$ cat src/rtl/class_sched.sv
// Collects ten serial FC scores, holds them for the external argmax comparator and hands off the result.
// Optional: CLASS_FRAME_CNT_EN adds a 16-bit frame_cnt output counting result handshakes.
module class_sched #(
  parameter int DATA_W  = 16,
  parameter int N_CLASS = 10,
  parameter int CMP_LAT = 4
) (
  input  logic              clk,
  input  logic              rst,
  input  logic              score_valid,
  output logic              score_ready,
  input  logic [DATA_W-1:0] score_data,
  input  logic              score_last,
  output logic [DATA_W-1:0] class0,
  output logic [DATA_W-1:0] class1,
  output logic [DATA_W-1:0] class2,
  output logic [DATA_W-1:0] class3,
  output logic [DATA_W-1:0] class4,
  output logic [DATA_W-1:0] class5,
  output logic [DATA_W-1:0] class6,
  output logic [DATA_W-1:0] class7,
  output logic [DATA_W-1:0] class8,
  output logic [DATA_W-1:0] class9,
  input  logic [DATA_W-1:0] cmp_value,
  input  logic [3:0]        cmp_index,
  output logic              res_valid,
  input  logic              res_ready,
  output logic [DATA_W-1:0] res_value,
  output logic [3:0]        res_index,
  output logic              busy,
  output logic              frame_err
`ifdef CLASS_FRAME_CNT_EN
  ,
  output logic [15:0]       frame_cnt
`endif
);

  // state  | meaning
  // S_IDLE | no frame; first accepted score goes to class0
  // S_LOAD | collecting scores 1..9
  // S_WAIT | class registers frozen, waiting out comparator latency
  // S_OUT  | result presented, waiting for res_ready
  typedef enum logic [1:0] {S_IDLE, S_LOAD, S_WAIT, S_OUT} state_t;

  localparam int WCW = $clog2(CMP_LAT + 1);
  localparam logic [WCW-1:0] WAIT_END = WCW'(CMP_LAT);
  localparam logic [3:0] LAST_IDX = 4'(N_CLASS - 1);

  state_t state, state_nxt;

  logic [3:0]        load_cnt;
  logic [WCW-1:0]    wait_cnt;
  logic [DATA_W-1:0] class_q [N_CLASS];
  logic [DATA_W-1:0] res_value_q;
  logic [3:0]        res_index_q;
  logic              frame_err_q;

  logic accept;
  logic load_inc;
  logic load_clr;
  logic err_set;
  logic wait_clr;
  logic capture;
  logic handshake;

  assign score_ready = ((state == S_IDLE) || (state == S_LOAD)) && !rst;
  assign accept      = score_valid && score_ready;

  always_ff @(posedge clk or posedge rst) begin
    if (rst) state <= S_IDLE;
    else     state <= state_nxt;
  end

  always_comb begin
    state_nxt = state;
    load_inc  = 1'b0;
    load_clr  = 1'b0;
    err_set   = 1'b0;
    wait_clr  = 1'b0;
    capture   = 1'b0;
    handshake = 1'b0;
    case (state)
      S_IDLE, S_LOAD: begin
        if (accept) begin
          if (load_cnt == LAST_IDX) begin
            // A missing last marker is flagged but the full frame is still evaluated.
            err_set   = !score_last;
            load_clr  = 1'b1;
            wait_clr  = 1'b1;
            state_nxt = S_WAIT;
          end else if (score_last) begin
            err_set   = 1'b1;
            load_clr  = 1'b1;
            state_nxt = S_IDLE;
          end else begin
            load_inc  = 1'b1;
            state_nxt = S_LOAD;
          end
        end
      end
      S_WAIT: begin
        if (wait_cnt == WAIT_END) begin
          capture   = 1'b1;
          state_nxt = S_OUT;
        end
      end
      S_OUT: begin
        if (res_ready) begin
          handshake = 1'b1;
          state_nxt = S_IDLE;
        end
      end
      default: state_nxt = S_IDLE;
    endcase
  end

  always_ff @(posedge clk or posedge rst) begin
    if (rst) begin
      load_cnt    <= '0;
      wait_cnt    <= '0;
      res_value_q <= '0;
      res_index_q <= '0;
      frame_err_q <= 1'b0;
      for (int i = 0; i < N_CLASS; i++) class_q[i] <= '0;
    end else begin
      frame_err_q <= err_set;
      if (accept) begin
        for (int i = 0; i < N_CLASS; i++)
          if (load_cnt == 4'(i)) class_q[i] <= score_data;
      end
      if (load_clr)      load_cnt <= '0;
      else if (load_inc) load_cnt <= load_cnt + 4'd1;
      if (wait_clr)               wait_cnt <= '0;
      else if (state == S_WAIT)   wait_cnt <= wait_cnt + 1'b1;
      if (capture) begin
        res_value_q <= cmp_value;
        res_index_q <= cmp_index;
      end
    end
  end

`ifdef CLASS_FRAME_CNT_EN
  logic [15:0] frame_cnt_q;
  always_ff @(posedge clk or posedge rst) begin
    if (rst)            frame_cnt_q <= '0;
    else if (handshake) frame_cnt_q <= frame_cnt_q + 16'd1;
  end
  assign frame_cnt = frame_cnt_q;
`else
  logic unused_handshake;
  assign unused_handshake = handshake;
`endif

  assign class0    = class_q[0];
  assign class1    = class_q[1];
  assign class2    = class_q[2];
  assign class3    = class_q[3];
  assign class4    = class_q[4];
  assign class5    = class_q[5];
  assign class6    = class_q[6];
  assign class7    = class_q[7];
  assign class8    = class_q[8];
  assign class9    = class_q[9];
  assign res_valid = (state == S_OUT);
  assign res_value = res_value_q;
  assign res_index = res_index_q;
  assign busy      = (state != S_IDLE);
  assign frame_err = frame_err_q;

endmodule

$ cat config.mk
export PLATFORM = asap7
export DESIGN_NAME = class_sched
export DESIGN_NICKNAME = d
export VERILOG_FILES = /design/src/rtl/class_sched.sv
export SDC_FILE = /design/constraint.sdc
export NUM_CORES = 1
export LEC_CHECK = 0
export BUFFER_PORTS_ARGS = -buffer_cell BUFx2_ASAP7_75t_R
export CAP_MARGIN = 20
export CORE_MARGIN = 1
export CORE_UTILIZATION = 45
export CORNER = TC
export DETAILED_ROUTE_END_ITERATION = 12
export PLACE_DENSITY_LB_ADDON = 0.25
export SYNTH_ARGS = -nofsm -noshare
export SYNTH_HDL_FRONTEND = slang
export SYNTH_SLANG_ARGS = --single-unit
$ cat constraint.sdc
# times in ps, capacitances in fF
create_clock -name clk -period 800 [get_ports clk]
set_clock_uncertainty 5 [all_clocks]
set_input_delay 160 -clock clk [delete_from_list [all_inputs] [get_ports clk]]
set_output_delay 160 -clock clk [all_outputs]
set_load 2 [all_outputs]
==> impl_metrics.json, run 1 <==
{
  "dp.cells": 1340,
  "syn_inst": 863,
  "clockBufferDepth": 2,
  "fp.coreArea_sq_um": 281,
  "powerDensity_nw_per_um2": 8950,
  "setup_viol": 0,
  "cts_hold_buf": 0,
  "cts_sinks": 190,
  "final_cell_mix": "BUFx2, DFFASRHQNx1, TIEHIx1, INVx1, OA21x2",
  "endpoint_kind": "output pin",
  "yosysWarnings": 1,
  "synth_ff_type": "DFFASRHQNx1",
  "fin_ws_ps": 343,
  "synthArstFlopShare_pct": 100,
  "final_net_count": 1277,
  "routed_via_density": 6.76,
  "critPathLaunchType": "input pin",
  "routedWlPerCell_um": 2.24,
  "cts_root_buf": "BUFx4",
  "cts_made_buffers": 17,
  "avgSynthCellArea_sq_um": 0.148,
  "slew_violations": 0,
  "min_period_over_period_pct": 57.1,
  "die_h_um": 18.8,
  "start_util_pct": 45.4,
  "crit_start": "rst",
  "drt_pass1_iterations": 4,
  "ys_seq_area_share_pct": 56.4,
  "cts_resized": 0,
  "cts_tree": "built",
  "num_vias": 9280,
  "nFillCells": 1568,
  "die_w_um": 18.8,
  "dp_hpwl_um": 2140,
  "p_leak_uw": 0.103,
  "synth.cell_area_sq_um": 128,
  "drtIter0Drc": 251,
  "worst_slew_pin_slew_ps": 235,
  "outcome": "finished, final reports clean",
  "criticalPathCategory": "in2out",
  "hold_viol": 0,
  "fin_tns_setup_ps": 0,
  "row_count": 62,
  "ir_drop_mv": 2.86,
  "grt_pass1_wl_um": 4650,
  "dieArea_sq_um": 355,
  "clk_pin_slew_worst_paths_ps": 19,
  "pre_cts_ws_ps": 286,
  "diodes": 0,
  "crit_required_ps": 635,
  "placed_area_sq_um": 150,
  "ios": 225,
  "rsz0062_at_grt": "no",
  "arrival_ps": 292,
  "mostFrequentLayoutCell": "BUFx2",
  "grt_usage_pct": 10.5,
  "grt_max_degree": 79,
  "drive_gt1_share_pct": 37.6,
  "final_cells": 1372,
  "first_global_vias": 8273,
  "yosysUniqueCellTypes": 34,
  "clk_latency_ps": 86,
  "cap_viol_max_count": 0,
  "gr-total-overflow": 0,
  "fin_area_sq_um": 156,
  "routed_wl_um": 3070,
  "syn_to_final_growth_pct": 22.3,
  "timing.rr.start": "load_cnt[3]$_DFFE_PP0P_",
  "slew_headroom_pct": 26.5,
  "period_needed_ps": 457,
  "timing.fmax_mhz": 2190,
  "place.gp.congestion": 0.541,
  "port_buffers": 224,
  "path_max_fanout": 53,
  "ys_ff_latch": 190,
  "total_power_uw": 1400,
  "ant_nets": 0,
  "post-cts-setup-buffers": 0,
  "drc_errors": 0,
  "h-tree-depth": 4,
  "hp-start": "res_value[1]$_DFFE_PP0P_",
  "hp-class": "reg2reg"
}
[through the flow]
| step | hold WS (ps) | utilization, % |
|---|---|---|
| floorplan | 63.7 | - |
| global placement | 64.9 | 53.5 |
| detailed placement | 65.2 | 53.5 |
| CTS | 65.3 | 55.4 |
| global route | 67.0 | 55.5 |
| finish | 65.0 | 55.5 |
[layer usage]
metal  global-route usage (%)  vias to the layer above  routed length (um)  share of wire (%)
M1                          -                     3276                   -                  -
M2                       24.4                     5141                1130                 37
M3                       20.6                      693                1480                 48
M4                       3.49                      170                 332                 11
M5                       3.34                        0                 126                4.1
M6                          0                        0                   0                  0
M7                          0                        -                   0                  0
[area by class of cell]
class / instances / area (sq um) / share of cell area (%)
Timing Repair Buffer: 229 / 17.1 / 11.0
Sequential cell: 190 / 72.0 / 46.1
Tap cell: 124 / 3.62 / 2.32
Tie cell: 190 / 8.31 / 5.32
Inverter: 189 / 8.40 / 5.38
Clock inverter: 10 / 1.14 / 0.729
Multi-Input combinational cell: 419 / 41.3 / 26.5
Clock buffer: 21 / 4.16 / 2.66
[worst max-delay path, stage by stage]
cell and delay, ps:
BUFx2 23, INVx5 39, AND2x2 36, BUFx2 21
[logic make-up after synthesis]
logic type | synth area share (%)
compound gates | 24.2
buf+inv | 11.2
flops | 56.4
simple gates | 7.71
xor+xnor | 0.503
other cells | 0.0343
[registers in the layout, indices dropped and copies added, names as in the netlist, 4 cells and up]
| register | count |
|---|---|
| class0 | 16 |
| class3 | 16 |
| class7 | 16 |
| class8 | 16 |
| res_value | 16 |
| class6 | 16 |
| class5 | 16 |
| class4 | 16 |
| class1 | 16 |
| class2 | 16 |
| load_cnt | 4 |
| class9 | 16 |
| res_index | 4 |
[report_power, final]
part / switching (uW) / total, uW / internal (uW) / leakage [uW]
clock: 109 / 222 / 114 / 0.00730
combinational: 322 / 657 / 335 / 0.0631
sequential: 64.3 / 518 / 453 / 0.0323
total: 495 / 1400 / 902 / 0.103
[final timing paths]
check	to	slack (ps)	cells past startpoint
setup / recovery	score_ready	343	4
hold / removal	res_value[1]$_DFFE_PP0P_	65	2
setup reg to reg	class2[2]$_DFFE_PP0P_	377	4
hold reg to reg	res_value[1]$_DFFE_PP0P_	65	2
max in group asynchronous	class8[7]$_DFFE_PP0P_	502	4
min in group asynchronous	class1[13]$_DFFE_PP0P_	84	2
[cells in the mapped netlist (all sizes together), types with 2 or more instances]
cell type / number / area (sq um)
OR4: 3 / 0.321
AND3: 5 / 0.437
DFFASRHQN: 190 / 72.0
XNOR2: 3 / 0.481
AND5: 3 / 0.875
AND4: 4 / 0.423
AOI21: 2 / 0.233
AO21: 129 / 11.3
NOR2: 3 / 0.321
INV: 189 / 8.37
AND2: 8 / 0.758
BUF: 64 / 5.88
NAND2: 48 / 4.43
OR5: 2 / 0.233
OAI21: 4 / 0.467
OR3: 18 / 1.59
OA21: 182 / 18.6
Note: power is estimated with default switching activity, not from simulation.
==> run 2: changes to the inputs <==
Clock period 800 ps to 440 ps, I/O delays scaled along.
==> impl_metrics.json, run 2 (same netlist as run 1, synthesis figures left out) <==
{
  "die_h_um": 18.8,
  "critPathLaunchType": "flop",
  "start_util_pct": 45.4,
  "regArea_sq_um": 72.0,
  "first_global_vias": 8313,
  "clockBufferDepth": 2,
  "die_w_um": 18.8,
  "p_leak_uw": 0.104,
  "multi_input_area_sq_um": 41.3,
  "path_cells": "BUFx3 > NAND2x1 > BUFx2",
  "slowest_stage": "DFFASRHQNx1",
  "place.gp.congestion": 0.547,
  "drive_gt1_share_pct": 38.0,
  "cts_root_buf": "BUFx4",
  "setup_viol": 0,
  "num_vias": 9252,
  "row_count": 62,
  "grt_max_degree": 127,
  "dieArea_sq_um": 355,
  "grt_usage_pct": 10.5,
  "criticalPathCategory": "reg2out",
  "final_cell_mix": "BUFx2, DFFASRHQNx1, TIEHIx1, INVx1, OA21x2",
  "endpoint_kind": "output pin",
  "routed_wl_um": 3070,
  "timing.fmax_mhz": 2750,
  "ios": 225,
  "fin_tns_setup_ps": 0,
  "grt_util_m2_pct": 23.7,
  "slew_violations": 0,
  "cts_sinks": 190,
  "rr_worst_depth": 4,
  "post-cts-setup-buffers": 0,
  "mostFrequentLayoutCell": "BUFx2",
  "nFillCells": 1604,
  "hp-class": "in2async",
  "slew_headroom_pct": 50.7,
  "port_buffers": 224,
  "cts_resized": 0,
  "period_needed_ps": 363,
  "drt_pass1_iterations": 4,
  "grt_pass1_wl_um": 4670,
  "m4_usage_pct": 4.00,
  "fin_util_pct": 56.0,
  "worst_slew_pin_slew_ps": 158,
  "drc_errors": 0,
  "powerDensity_nw_per_um2": 16100,
  "path_max_fanout": 10,
  "final_net_count": 1285,
  "h-tree-depth": 4,
  "outcome": "finished, final reports clean",
  "clk_latency_ps": 87,
  "drtIter0Drc": 291,
  "busiest_layer": "M2",
  "ir_drop_mv": 4.81,
  "cts_hold_buf": 0,
  "slowest_delay_ps": 95,
  "grt_util_m3_pct": 21.2,
  "arrival_ps": 270,
  "fp.coreArea_sq_um": 281,
  "cts_made_buffers": 17,
  "routedWlPerCell_um": 2.22,
  "hold_viol": 0,
  "gr-total-overflow": 0,
  "diodes": 0,
  "rsz0062_at_grt": "no",
  "clk_pin_slew_worst_paths_ps": 20,
  "ant_nets": 0,
  "cap_viol_max_count": 0,
  "cts_tree": "built",
  "min_period_over_period_pct": 82.6,
  "syn_to_final_growth_pct": 23.4,
  "dp_hpwl_um": 2160,
  "routed_via_density": 6.70,
  "crit_required_ps": 347
}
==> run 2: changes by cell type in the layout (fill, tap and decap cells not counted), moves of 2 or more <==
cell,before,now
BUFx3,4,11
BUFx10,19,16
CKINVDCx5p33,1,3
CKINVDCx6p67,0,2
INVx3,4,2
INVx5,4,6
==> run 2: layout make-up <==
class | instances | area share, %
Clock buffer | 17 | 2.14
Tie cell | 190 | 5.28
Multi-Input combinational cell | 419 | 26.2
Sequential cell | 190 | 45.7
Tap cell | 124 | 2.30
Clock inverter | 14 | 1.65
Timing Repair Buffer | 237 | 11.3
Inverter | 189 | 5.33
==> run 2: critical path: cells and delay by family (launching register included) <==
kind	cells	cell delay [ps]
buf+inv	2	69
simple gates	1	18
flops	1	95
==> run 2: metrics by stage <==
step           std cells  worst slack [ps]  hold WS, ps  cell area, sq um  power, uW
4_1_cts             1379              74.5         7.80               157       2550
2_1_floorplan       1052              17.4         63.7               136       1830
3_3_place_gp        1348              81.6         65.1               151       2150
5_1_grt             1380              66.4         7.60               158       2620
6_report            1380              76.6         11.5               158       2540
3_5_place_dp        1348              80.1         65.2               151       2160
==> run 2: worst paths after layout <==
path,start,end,slack [ps]
min reg2reg,res_index[1]$_DFFE_PP0P_,res_index[1]$_DFFE_PP0P_,65
max in group asynchronous,rst,class5[8]$_DFFE_PP0P_,241
max,state[1]$_DFFE_PP0P_,busy,77
max reg2reg,load_cnt[2]$_DFFE_PP0P_,class2[4]$_DFFE_PP0P_,80
min,rst,class3[13]$_DFFE_PP0P_,11
min in group clk,cmp_value[3],res_value[3]$_DFFE_PP0P_,17
==> run 2: report_power, final <==
part	switching [uW]	leakage [uW]	internal [uW]
combinational	593	0.0645	613
sequential	109	0.0323	824
clock	216	0.00699	181
==> run 2: layer usage <==
metal | share of wire (%) | up-vias | wire (um)
M1 | - | 3293 | -
M2 | 36 | 5142 | 1100
M3 | 50 | 672 | 1520
M4 | 11 | 145 | 344
M5 | 3.4 | 0 | 104
M6 | 0 | 0 | 0
M7 | 0 | - | 0
==> run 3: changes to the inputs <==
Clock period 440 ps to 340 ps, I/O delays scaled along.
==> impl_metrics.json, run 3 (same netlist as run 1, synthesis figures left out) <==
{
  "dp_hpwl_um": 2160,
  "slew_violations": 0,
  "cts_tree": "built",
  "worst_slew_pin_slew_ps": 303,
  "p_leak_uw": 0.107,
  "cap_viol_max_count": 0,
  "fin_tns_setup_ps": 0,
  "hold_viol": 0,
  "arrival_ps": 376,
  "cts_resized": 0,
  "first_global_vias": 8317,
  "swShare_pct": 35.3,
  "start_util_pct": 45.4,
  "final_cells": 1410,
  "h-tree-depth": 4,
  "routed_wl_um": 3070,
  "dp.cells": 1355,
  "hp-class": "in2reg",
  "critPathLaunchType": "flop",
  "rsz0062_at_grt": "no",
  "slew_headroom_pct": 5.19,
  "timing.fmax_mhz": 3190,
  "setup_viol": 0,
  "p_sw_uw": 1170,
  "crit_required_ps": 403,
  "combPwrFrac_pct": 47.9,
  "p_int_uw": 2140,
  "pre_cts_ws_ps": 29.0,
  "nFillCells": 1565,
  "period_needed_ps": 314,
  "path_max_fanout": 19,
  "drc_errors": 0,
  "syn_to_final_growth_pct": 24.5,
  "num_vias": 9424,
  "row_count": 62,
  "clockBufferDepth": 2,
  "clk_latency_ps": 86,
  "drtIter0Drc": 290,
  "mostFrequentLayoutCell": "BUFx2",
  "dieArea_sq_um": 355,
  "cts_made_buffers": 17,
  "powerDensity_nw_per_um2": 20800,
  "die_h_um": 18.8,
  "routedWlPerCell_um": 2.17,
  "slowest_delay_ps": 90,
  "critPathTopFamily": "simple AND/OR/NAND/NOR gates",
  "ant_nets": 0,
  "path_cells": "AND2x4 > AND4x1 > BUFx3 > NAND2x2 > OA21x2",
  "cp_num_buf_inv": 1,
  "final_net_count": 1314,
  "grt_max_degree": 113,
  "cts_root_buf": "BUFx4",
  "clk_pin_slew_worst_paths_ps": 18,
  "diodes": 0,
  "gr-total-overflow": 0,
  "criticalPathCategory": "reg2reg",
  "port_buffers": 224,
  "total_power_uw": 3310,
  "seq_power_share_pct": 36.3,
  "endpoint_kind": "flop",
  "clkPwrFrac_pct": 15.9,
  "grt_usage_pct": 10.6,
  "die_w_um": 18.8,
  "place.gp.congestion": 0.562,
  "slowest_stage": "DFFASRHQNx1",
  "fin_ws_ps": 26.3,
  "drive_gt1_share_pct": 39.4,
  "multi_input_area_sq_um": 41.3,
  "grt_pass1_wl_um": 4720,
  "fp.coreArea_sq_um": 281,
  "routed_via_density": 6.68,
  "outcome": "finished, final reports clean",
  "ios": 225,
  "final_cell_mix": "BUFx2, DFFASRHQNx1, TIEHIx1, INVx1, OA21x2",
  "ir_drop_mv": 6.96,
  "regArea_sq_um": 72.0,
  "cts_sinks": 190,
  "drt_pass1_iterations": 4,
  "min_period_over_period_pct": 92.3
}
run 3: changes by cell type in the layout (fill, tap and decap cells not counted), sizes merged:
cell	change
CKINVDC	-4
BUF	+35
INV	-1
run 3: what timing repair did:
action	in CTS	in global routing
hold buffers	21	1
hold endpoints to repair	21	1
endpoints found under the setup margin	2	0
setup buffers	1	0
run 3: path summary, 6_finish.rpt:
check	startpoint	end	slack, ps	depth (start not counted)
hold reg to reg	class0[6]$_DFFE_PP0P_	class0[6]$_DFFE_PP0P_	65	2
setup reg to reg	load_cnt[2]$_DFFE_PP0P_	class1[8]$_DFFE_PP0P_	26	5
hold / removal	res_ready	state[1]$_DFFE_PP0P_	14	3
max in group asynchronous	rst	class8[8]$_DFFE_PP0P_	157	5
setup / recovery	load_cnt[2]$_DFFE_PP0P_	class1[8]$_DFFE_PP0P_	26	5
min in group asynchronous	rst	load_cnt[0]$_DFFE_PP0P_	22	4
run 3: metrics by stage:
stage	cell area (sq um)	hold slack, ps	utilization (%)
finish	159	14.1	56.5
global route	159	8.01	56.5
CTS	159	1.46	56.5
detailed placement	152	65.6	54.1
global placement	152	64.9	54.1
floorplan	136	63.7	-
run 3: layer usage:
metal | global-route usage, % | wire length, um | up-vias
M3 | 20.5 | 1470 | 691
M2 | 25.4 | 1130 | 5229
M6 | 0 | 0 | 0
M1 | - | - | 3352
M7 | 0 | 0 | -
M4 | 3.74 | 365 | 152
M5 | 2.51 | 96 | 0
run 3: layout make-up:
cell class / instances / area share, %
Timing Repair Buffer: 266 / 12.5
Tap cell: 124 / 2.27
Clock buffer: 23 / 2.67
Sequential cell: 190 / 45.3
Clock inverter: 9 / 0.587
Inverter: 189 / 5.44
Multi-Input combinational cell: 419 / 26.0
Tie cell: 190 / 5.23
run 3: worst reg2reg max path, stage by stage (launching register included):
cell and delay [ps]:
DFFASRHQNx1 90, AND2x4 47, AND4x1 35, BUFx3 36, NAND2x2 46, OA21x2 36
run 3: power groups by stage:
stage               combinational, uW  sequential (uW)  clock (uW)
global placement                 1570             1220           0
floorplan                        1180             1190           0
finish                           1580             1200         525
global route                     1660             1220         547
detailed placement               1580             1220           0
CTS                              1600             1200         529
